### config.mk
export PLATFORM = asap7
export DESIGN_NAME = bht_ghr_index
export DESIGN_NICKNAME = d
export VERILOG_FILES = /design/src/rtl/bht_ghr_index.sv
export SDC_FILE = /design/constraint.sdc
export NUM_CORES = 1
export LEC_CHECK = 0
export ABC_AREA = 1
export CAP_MARGIN = 20
export CORE_MARGIN = 3
export CORE_UTILIZATION = 45
export CORNER = TC
export CTS_CLUSTER_SIZE = 28
export DETAILED_ROUTE_END_ITERATION = 7
export DONT_BUFFER_PORTS = 1
export SETUP_SLACK_MARGIN = 2.0
export SLEW_MARGIN = 10
export SYNTH_ARGS = -nofsm -noshare
export SYNTH_HDL_FRONTEND = slang
export SYNTH_SLANG_ARGS = --single-unit
export TNS_END_PERCENT = 50
### constraint.sdc
# times in ps, capacitances in fF
create_clock -name clk_i -period 493 [get_ports clk_i]
set_input_delay 73.95 -clock clk_i [delete_from_list [all_inputs] [get_ports clk_i]]
set_output_delay 73.95 -clock clk_i [all_outputs]
set_load 1 [all_outputs]
### src/rtl/bht_ghr_index.sv
// bht_ghr_index: index-generation stage in front of the BHT.
// Hashes the fetch PC with a speculative global history register (gshare) to form
// the BHT index, shifts each BHT prediction into the history, and keeps a FIFO of
// pre-shift history snapshots so the history can be repaired on a mispredict.
// Build option: define GHR_FOLD_EN to XOR the folded history into the index;
// leave it undefined for a pure bimodal index (history tracking still runs).
// Index width comes from `BHT_IDX_WIDTH.

`ifndef BHT_IDX_WIDTH
`define BHT_IDX_WIDTH 4
`endif

module bht_ghr_index #(
  parameter int PC_WIDTH   = 32,
  parameter int GHR_LEN    = 16,
  parameter int CKPT_DEPTH = 8
) (
  input  logic                          clk_i,
  input  logic                          rst_i,
  input  logic                          pc_valid_i,
  input  logic [PC_WIDTH-1:0]           pc_i,
  output logic                          ready_o,
  output logic [`BHT_IDX_WIDTH-1:0]     idx_o,
  output logic                          idx_valid_o,
  input  logic                          pred_valid_i,
  input  logic                          pred_taken_i,
  input  logic                          res_valid_i,
  input  logic                          res_mispred_i,
  input  logic                          res_taken_i,
  output logic [GHR_LEN-1:0]            ghr_o,
  output logic [$clog2(CKPT_DEPTH):0]   ckpt_count_o,
  output logic                          res_err_o
);

  localparam int IDX_W = `BHT_IDX_WIDTH;
  localparam int PW    = $clog2(CKPT_DEPTH);
  localparam int CW    = PW + 1;

  logic [GHR_LEN-1:0] ghr;
  logic [GHR_LEN-1:0] ckpt_mem [CKPT_DEPTH];
  logic [PW-1:0]      rd_ptr;
  logic [PW-1:0]      wr_ptr;
  logic [CW-1:0]      count;
  logic [IDX_W-1:0]   idx;
  logic               idx_valid;
  logic               res_err;

  logic               ready;
  logic               full;
  logic               res_ok;
  logic               mispred;
  logic               pop;
  logic               push;
  logic               accept;
  logic [IDX_W-1:0]   pc_idx;
  logic [IDX_W-1:0]   hash;
  logic [GHR_LEN-1:0] oldest;

`ifdef GHR_FOLD_EN
  localparam int NSLICE = (GHR_LEN + IDX_W - 1) / IDX_W;

  // XOR of consecutive IDX_W-bit slices from bit 0 upward; top slice zero-padded.
  function automatic logic [IDX_W-1:0] fold(input logic [GHR_LEN-1:0] g);
    logic [NSLICE*IDX_W-1:0] padded;
    logic [IDX_W-1:0]        acc;
    padded              = '0;
    padded[GHR_LEN-1:0] = g;
    acc                 = '0;
    for (int i = 0; i < NSLICE; i++) begin
      acc = acc ^ padded[i*IDX_W +: IDX_W];
    end
    return acc;
  endfunction
`endif

  // PC bits outside the index field do not take part in the hash.
  logic unused_pc_bits;
  assign unused_pc_bits = ^{pc_i[PC_WIDTH-1:IDX_W+2], pc_i[1:0]};

  // Control decode: resolve, push/pop qualification, accept and index hash.
  always_comb begin
    // NOTE: every signal gets a value at the top so no path can infer a latch.
    ready   = (count + CW'(idx_valid)) < CW'(CKPT_DEPTH);
    full    = (count == CW'(CKPT_DEPTH));
    res_ok  = res_valid_i && (count != '0);
    mispred = res_ok && res_mispred_i;
    pop     = res_ok && !res_mispred_i;
    // A full FIFO can still take a push when the oldest entry leaves in the same cycle.
    push    = pred_valid_i && !mispred && (!full || pop);
    accept  = pc_valid_i && ready && !mispred;
    oldest  = ckpt_mem[rd_ptr];
    pc_idx  = pc_i[IDX_W+1:2];
`ifdef GHR_FOLD_EN
    hash    = pc_idx ^ fold(ghr);
`else
    hash    = pc_idx;
`endif
  end

  // Speculative history, FIFO pointers/occupancy, index register and error flag.
  always_ff @(posedge clk_i) begin
    // NOTE: non-blocking assignments so every register samples pre-edge values.
    if (rst_i) begin
      ghr       <= '0;
      rd_ptr    <= '0;
      wr_ptr    <= '0;
      count     <= '0;
      idx       <= '0;
      idx_valid <= 1'b0;
      res_err   <= 1'b0;
    end else begin
      idx_valid <= accept;
      if (accept) begin
        idx <= hash;
      end
      if (res_valid_i && (count == '0)) begin
        res_err <= 1'b1;
      end
      if (mispred) begin
        // Rebuild from the snapshot taken before the mispredicted branch shifted in.
        ghr    <= {oldest[GHR_LEN-2:0], res_taken_i};
        rd_ptr <= '0;
        wr_ptr <= '0;
        count  <= '0;
      end else begin
        if (push) begin
          ghr    <= {ghr[GHR_LEN-2:0], pred_taken_i};
          wr_ptr <= wr_ptr + PW'(1);
        end
        if (pop) begin
          rd_ptr <= rd_ptr + PW'(1);
        end
        case ({push, pop})
          2'b10:   count <= count + CW'(1);
          2'b01:   count <= count - CW'(1);
          default: count <= count;
        endcase
      end
    end
  end

  // Checkpoint storage: snapshot of the history before each prediction shift.
  always_ff @(posedge clk_i) begin
    // NOTE: storage is left unreset; an entry is only ever read after it was written.
    if (!rst_i && push) begin
      ckpt_mem[wr_ptr] <= ghr;
    end
  end

  // A prediction arriving with no room and no pop means upstream lost track of credits.
  assert property (@(posedge clk_i) disable iff (rst_i)
    !(pred_valid_i && !mispred && full && !pop));

  assign ready_o      = ready;
  assign idx_o        = idx;
  assign idx_valid_o  = idx_valid;
  assign ghr_o        = ghr;
  assign ckpt_count_o = count;
  assign res_err_o    = res_err;

endmodule

==> results of run 1 <==
flip-flops by register name, indices dropped and copies added, names as in the netlist, named ones only:
register,cells
idx_valid_o,1
wr_ptr,3
ckpt_count_o,4
res_err_o,1
rd_ptr,3
ghr_o,16
idx_o,4
ckpt_mem,120
stage by stage:
stage               instance area (um^2)  power, mW  setup WS (ps)  instances
finish                               132       1.06           87.6       1093
global placement                     125      0.708            101       1055
floorplan                            126      0.688            153       1004
CTS                                  132       1.06           93.6       1093
detailed placement                   125      0.709           98.8       1055
global route                         132       1.09           73.6       1093
kinds of logic after synthesis:
group                      share of synthesized area
AOI/OAI and AO/OA                              0.366
xor gates and xnor gates                     0.00381
adders and majority gates                    0.00162
buffers and inverters                          0.109
and+or+nand+nor                                0.162
DFF                                            0.358
worst paths after layout:
kind,start,endpoint,slack (ps),depth (start not counted)
worst max-delay path,ckpt_count_o[2],ckpt_mem[6][12],88,8
worst min-delay path,rst_i,idx_o[3],6,2
worst max register to register,ckpt_count_o[2],ckpt_mem[6][12],88,8
worst min register to register,ckpt_mem[3][14],ckpt_mem[3][14],60,3
where the power goes:
group / internal, mW / switching (mW)
combinational: 0.0758 / 0.151
sequential: 0.441 / 0.0269
clock: 0.188 / 0.174
cells in the mapped netlist (all sizes together):
master / instances
AND2: 6
AND3: 2
AND5: 1
AO21: 78
AOI21: 57
AOI211: 2
BUF: 86
DFFHQN: 155
FA: 1
INV: 169
NAND2: 77
NAND3: 66
NOR2: 16
NOR3: 3
OA21: 34
OAI21: 248
XOR2: 3
what timing repair did:
item                                    CTS  global route
endpoints found under the hold margin     5             0
hold buffers                              6             0
endpoints found under the setup margin    0             0
final cells by class:
cell class                 count  area (um^2)
clock buffer                  19         4.01
clock inverter                13         2.45
fill                        1426          143
inverter                     169         7.55
multi-input combinational    594         67.3
sequential                   155         45.2
tap                          122         3.56
timing repair buffer          21         2.10
layer usage:
metal	wire length, um	up-vias	share of wire	global-route usage
M7	0	-	0	0
M6	3	0	0.0011	0
M5	57	2	0.021	0.0151
M4	248	48	0.092	0.0227
M3	1350	367	0.50	0.132
M2	1040	4574	0.38	0.141
M1	-	3169	-	-
==> flow_summary.json, run 1 <==
{
  "max_stage_delay_ps": 73,
  "drtIter0Drc": 94,
  "leakagePower_nw": 113,
  "skew_ps": 7.44,
  "worst_pin_slew_ps": 259,
  "arrival_ps": 474,
  "io_buffers": 0,
  "cts_setup_buffers": 0,
  "crit_buf_inv": 1,
  "endpoint_kind": "flip-flop",
  "slowest_stage": "DFFHQNx1",
  "syn_nets": 1045,
  "clockBufferDepth": 2,
  "synth_top_area_frac": 0.358,
  "finalSetupViolCount": 0,
  "post-route-period-util": 0.822,
  "cts_sinks": 155,
  "power_density_nw_per_um2": 7990,
  "rsz0062_at_grt": "no",
  "io_pins": 67,
  "clock-root-buffer": "BUFx4",
  "syn-cell-area_um2": 126,
  "dieArea_um2": 518,
  "cpMostUsedCell": "OAI21x1",
  "grt_pass1_wl_mm": 4.16,
  "grtUsageTotal": 0.0643,
  "fp.dieH_um": 22.8,
  "gp_congestion": 0.528,
  "cap_viol_max_count": 0,
  "hold_ws_ps": 5.85,
  "initial_core_util": 0.460,
  "viasPerCell": 7.47,
  "ctsResizeCount": 0,
  "grt_pass1_vias": 7465,
  "grt_max_degree": 61,
  "numCtsBuffers": 17,
  "clk_latency_ps": 87,
  "ys.warnings.count": 1,
  "hold_path_class": "in -> reg",
  "fin_crit_ps": 405,
  "wirelength_mm": 2.69,
  "first_pass_iters": 4,
  "cts_tree": "built",
  "crit_chain": "NAND2x1 -> OAI21x1 -> NOR2x2 -> NOR2x2 -> NAND2x2 -> BUFx6f -> OAI21x1 -> OAI21x1",
  "max_slew_margin": 0.192,
  "critPathTopFamily": "simple AND/OR/NAND/NOR gates",
  "nNetsFinal": 999,
  "run_status": "completed",
  "coreArea_um2": 275,
  "die_w_um": 22.8,
  "ys_ff_latch": 155,
  "critical_path_class": "reg -> reg",
  "rows": 61,
  "mostFrequentLayoutCell": "OAI21x1",
  "maxSlewViolCount": 0,
  "wl_per_cell_um": 2.46,
  "overflow": 0,
  "diodes": 0,
  "yosysSeqAreaShare": 0.358,
  "h-tree-depth": 4,
  "setup_tns_ps": 0,
  "fmax_ghz": 2.47,
  "layout_common_cells": "OAI21x1, INVx1, DFFHQNx1",
  "crit_fanout": 60,
  "yosysUniqueCellTypes": 22,
  "place_hpwl_mm": 1.59,
  "cp-start-kind": "flip-flop",
  "synth_cells": 1004,
  "max-vdd-ir-drop_mv": 2.62,
  "synth_area_per_cell_um2": 0.126,
  "drive_gt1_frac": 0.116,
  "yosysTopAreaCell": "DFFHQNx1",
  "hold_viol": 0,
  "vias": 8160,
  "cp.required_ps": 562,
  "drc": 0,
  "final_util": 0.481,
  "area_growth_syn_to_layout_pct": 4.67,
  "path_clk_slew_ps": 19,
  "synth_area_leaders": "DFFHQNx1, OAI21x1, NAND3x1, INVx1, AO21x1",
  "drtAntennaViolNets": 0
}
(Power assumes the default switching activity.)
==> run 2, diff against run 1 <==
==> constraint.sdc (replaced) <==
# times in ps, capacitances in fF
create_clock -name clk_i -period 390 [get_ports clk_i]
set_input_delay 58.5 -clock clk_i [delete_from_list [all_inputs] [get_ports clk_i]]
set_output_delay 58.5 -clock clk_i [all_outputs]
set_load 1 [all_outputs]
==> run 2 against run 1 <==
  * Critical endpoint is now idx_o[3]
  * Core utilization increased by 0.085 points
  * Sequential share of layout area decreased by 0.060 points
  * Design area increased by 0.18%
  * Maximum frequency increased by 14%
  * Largest power group unchanged
==> flow_summary.json, run 2 (synthesis results as in run 1) <==
{
  "run_status": "completed",
  "diodes": 0,
  "area_growth_syn_to_layout_pct": 4.86,
  "r2r_cells": 10,
  "cts_tree": "built",
  "worst_pin_slew_ps": 229,
  "r2r_end": "idx_o[3]",
  "rows": 61,
  "cts_sinks": 155,
  "hold_start": "res_mispred_i",
  "die_w_um": 22.8,
  "clockBufferDepth": 2,
  "leakagePower_nw": 115,
  "first_pass_iters": 3,
  "clock-root-buffer": "BUFx4",
  "grt_max_degree": 61,
  "regMostFlops": "ckpt_mem",
  "nNetsFinal": 1020,
  "crit_buf_inv": 4,
  "critical_path_class": "reg -> reg",
  "largest_reg_flops": 120,
  "skew_ps": 5.62,
  "hold_ws_ps": 11.6,
  "max_stage_delay_ps": 73,
  "final_cells": 1113,
  "clk_latency_ps": 85,
  "maxSlewViolCount": 0,
  "wirelength_mm": 2.76,
  "dp.cells": 1066,
  "mostFrequentLayoutCell": "OAI21x1",
  "coreArea_um2": 275,
  "drtAntennaViolNets": 0,
  "cp-start-kind": "flip-flop",
  "grt_pass1_vias": 7518,
  "hold_path_class": "in -> reg",
  "setup_tns_ps": 0,
  "cts_setup_buffers": 0,
  "max_slew_margin": 0.283,
  "crit_start": "ckpt_count_o[2]",
  "reg2reg_slack_ps": 33,
  "crit_chain": "NAND2x1 -> OAI21x1 -> NOR2x2 -> INVx1 -> NAND2x1 -> INVx1 -> NAND3x1 -> BUFx2 -> AOI21x1 -> BUFx2",
  "endpoint_kind": "flip-flop",
  "path_clk_slew_ps": 16,
  "grt_pass1_wl_mm": 4.18,
  "arrival_ps": 428,
  "drtIter0Drc": 70,
  "overflow": 0,
  "fmax_ghz": 2.80,
  "wl_per_cell_um": 2.48,
  "cp.required_ps": 461,
  "place_hpwl_mm": 1.66,
  "rsz0062_at_grt": "no",
  "cap_viol_max_count": 0,
  "place_ws_ps": 45.2,
  "slowest_stage": "DFFHQNx1",
  "drive_gt1_frac": 0.134,
  "hold_viol": 0,
  "drc": 0,
  "n_fill_cell": 1397,
  "io_buffers": 0,
  "initial_core_util": 0.460,
  "gp_congestion": 0.532,
  "r2r_start": "ckpt_count_o[2]",
  "layout_common_cells": "OAI21x1, INVx1, DFFHQNx1",
  "grtUsageTotal": 0.0656,
  "fp.dieH_um": 22.8,
  "h-tree-depth": 4,
  "numCtsBuffers": 17,
  "viasPerCell": 7.42,
  "holdPathStages": 3,
  "power_density_nw_per_um2": 9800,
  "critPathTopFamily": "buffers and inverters",
  "io_pins": 67,
  "crit_fanout": 6,
  "post-route-period-util": 0.915,
  "fin_ws_ps": 33.1,
  "vias": 8260,
  "fin_crit_ps": 357,
  "dieArea_um2": 518,
  "max-vdd-ir-drop_mv": 3.58,
  "finalSetupViolCount": 0
}
[run 2: worst register-to-register path, delay by kind of cell (launching register included)]
kind,cells,stage delay [ps]
simple gates,4,100
compound gates,2,59
flops,1,73
buf+inv,4,110
[run 2: how the worst max path moves through the flow]
stage / endpoint / slack, ps / depth (start not counted)
floorplan: ckpt_count_o[2] / 50 / 10
global placement: ckpt_mem[2][12] / 46 / 8
detailed placement: ckpt_mem[0][11] / 45 / 8
CTS: ready_o / 31 / 4
global route: ready_o / 20 / 4
finish: idx_o[3] / 33 / 10
[run 2: metrics by stage]
stage | power (mW) | util | area [um^2]
detailed placement | 0.899 | 0.460 | 126
global placement | 0.897 | 0.460 | 126
finish | 1.30 | 0.482 | 132
floorplan | 0.870 | - | 126
CTS | 1.30 | 0.482 | 132
global route | 1.34 | 0.482 | 132
[run 2: power breakdown]
group,switching [mW],total (mW),internal [mW],leakage [nW]
combinational,0.193,0.292,0.0994,73.7
clock,0.181,0.412,0.231,6.78
sequential,0.0342,0.594,0.559,34.4
[run 2: layout make-up]
cell class / instances / area, um^2 / share of cell area
multi-input cells: 594 / 67.3 / 0.508
flip-flops and latches: 155 / 45.2 / 0.341
clock inverters: 5 / 0.365 / 0.00275
clock buffers: 26 / 4.46 / 0.0337
repair buffers: 42 / 3.97 / 0.0299
inverters: 169 / 7.55 / 0.0570
well taps: 122 / 3.56 / 0.0269
[run 2: metal layers]
layer  GRT usage  share of wire  vias up  wire (um)
M5        0.0123          0.015        0         41
M4        0.0256          0.096       36        264
M2         0.142           0.39     4686       1070
M1             -              -     3210          -
M6             0              0        0          0
M3         0.137           0.50      328       1380
M7             0              0        -          0
[run 2: timing repair]
action / 4_1_cts / 5_1_grt
hold buffers: 16 / 0
endpoints found under the hold margin: 9 / 0
gates resized for setup: 0 / 0
==> run 3, diff against run 2 <==
--- a/config.mk
+++ b/config.mk
@@ -8,7 +8,7 @@
 export ABC_AREA = 1
 export CAP_MARGIN = 20
 export CORE_MARGIN = 3
-export CORE_UTILIZATION = 45
+export CORE_UTILIZATION = 35
 export CORNER = TC
 export CTS_CLUSTER_SIZE = 28
 export DETAILED_ROUTE_END_ITERATION = 7
==> run 3 against run 2 <==
  * Sequential power is essentially flat
  * Maximum frequency shrank 1.6%
  * Total power increased by 7.3%
  * Sequential share of layout area fell by 0.49 points
  * Core utilization decreased by 10 points
  * Critical path depth grew 1
  * Design area increased by 1.4%
  * Global-route usage is 1.3 points lower
  * Non-clock buffer count is 6 lower
  * Clock skew rose by 0.63 ps
  * Clock-buffer cell count shrank 4
  * Combinational power about the same
  * Critical path type unchanged
  * Largest cell class unchanged
==> flow_summary.json, run 3 (synthesis results as in run 1) <==
{
  "run_status": "completed",
  "cp-start-kind": "flip-flop",
  "clockBufferDepth": 2,
  "fp.dieH_um": 25.0,
  "coreArea_um2": 353,
  "area_growth_syn_to_layout_pct": 6.37,
  "h-tree-depth": 4,
  "max_slew_margin": 0.290,
  "die_w_um": 25.0,
  "power_density_nw_per_um2": 10400,
  "clock-root-buffer": "BUFx4",
  "grt_max_degree": 61,
  "overflow": 0,
  "fin_ws_ps": 27.2,
  "numCtsBuffers": 17,
  "crit_fanout": 6,
  "rsz0062_at_grt": "no",
  "gp_congestion": 0.539,
  "path_clk_slew_ps": 18,
  "fmax_ghz": 2.76,
  "skew_ps": 6.25,
  "arrival_ps": 446,
  "place_hpwl_mm": 1.63,
  "cts_sinks": 155,
  "hold_path_class": "in -> reg",
  "wirelength_mm": 2.69,
  "worst_pin_slew_ps": 227,
  "grt_pass1_vias": 7323,
  "setup_tns_ps": 0,
  "io_pins": 67,
  "cpMostUsedCell": "NAND2x1",
  "largest_reg_flops": 120,
  "mostFrequentLayoutCell": "OAI21x1",
  "max_stage_delay_ps": 74,
  "grt_pass1_wl_mm": 4.16,
  "hold_viol": 0,
  "endpoint_kind": "flip-flop",
  "first_pass_iters": 4,
  "post-route-period-util": 0.930,
  "wl_per_cell_um": 2.40,
  "critical_path_class": "reg -> reg",
  "drc": 0,
  "dp.cells": 1077,
  "crit_buf_inv": 2,
  "grtUsageTotal": 0.0529,
  "critPathTopFamily": "simple AND/OR/NAND/NOR gates",
  "drtAntennaViolNets": 0,
  "fin_crit_ps": 363,
  "cts_tree": "built",
  "maxSlewViolCount": 0,
  "vias": 8140,
  "cp.required_ps": 473,
  "regMostFlops": "ckpt_mem",
  "clk_latency_ps": 86,
  "io_buffers": 0,
  "regArea_um2": 45.2,
  "final_cells": 1124,
  "layout_common_cells": "OAI21x1, INVx1, DFFHQNx1",
  "n_fill_cell": 1666,
  "crit_chain": "NAND2x1 -> OAI21x1 -> NOR2x1 -> NAND2x1 -> INVx1 -> FAx1 -> INVx1 -> AOI21x1 -> OAI21x1 -> NAND2x1 -> NOR2x1",
  "finalSetupViolCount": 0,
  "max-vdd-ir-drop_mv": 3.03,
  "place_ws_ps": 23.5,
  "cts_setup_buffers": 0,
  "diodes": 0,
  "cap_viol_max_count": 0,
  "drive_gt1_frac": 0.130,
  "slowest_stage": "DFFHQNx1",
  "rows": 69,
  "dieArea_um2": 625,
  "drtIter0Drc": 117,
  "multiInputGateArea_um2": 67.3,
  "total_power_mw": 1.39,
  "leakagePower_nw": 116,
  "initial_core_util": 0.358,
  "nNetsFinal": 1014,
  "viasPerCell": 7.24
}
run 3: path summary, 6_finish.rpt:
check                           depth (start not counted)  slack, ps              end            start
worst max register to register                         11         27  ckpt_count_o[2]  ckpt_count_o[2]
worst max-delay path                                   11         27  ckpt_count_o[2]  ckpt_count_o[2]
worst min-delay path                                    2          3        flip-flop    res_mispred_i
worst min register to register                          3         60   ckpt_mem[7][6]   ckpt_mem[7][6]
run 3: layout make-up:
cell class	instances	share of cell area
timing repair buffer	36	0.0253
sequential	155	0.337
tap	138	0.0300
clock buffer	22	0.0386
inverter	169	0.0562
clock inverter	10	0.0123
multi-input combinational	594	0.501
run 3: timing repair:
item                                   in CTS  in global routing
hold buffers                               15                  0
endpoints found under the hold margin       8                  0
resized for setup                           0                  0
run 3: power by group:
group          internal [mW]  leakage (nW)  switching (mW)
combinational         0.0979          72.6           0.193
sequential             0.558          34.4          0.0338
clock                  0.299          9.23           0.210
run 3: stage by stage:
| stage | area, um^2 | utilization | hold WS, ps |
|---|---|---|---|
| 6_report | 134 | 0.380 | 3.39 |
| 5_1_grt | 134 | 0.380 | 0.393 |
| 4_1_cts | 134 | 0.380 | 1.91 |
| 3_5_place_dp | 126 | 0.358 | 54.9 |
| 3_3_place_gp | 126 | 0.358 | 54.8 |
| 2_1_floorplan | 126 | - | 59.2 |
run 3: metal layers:
metal / up-vias / wire length [um] / global-route usage
M1: 3199 / - / -
M2: 4562 / 1130 / 0.124
M3: 336 / 1280 / 0.104
M4: 43 / 257 / 0.0202
M5: 0 / 31 / 0.00783
M6: 0 / 0 / 0
M7: - / 0 / 0
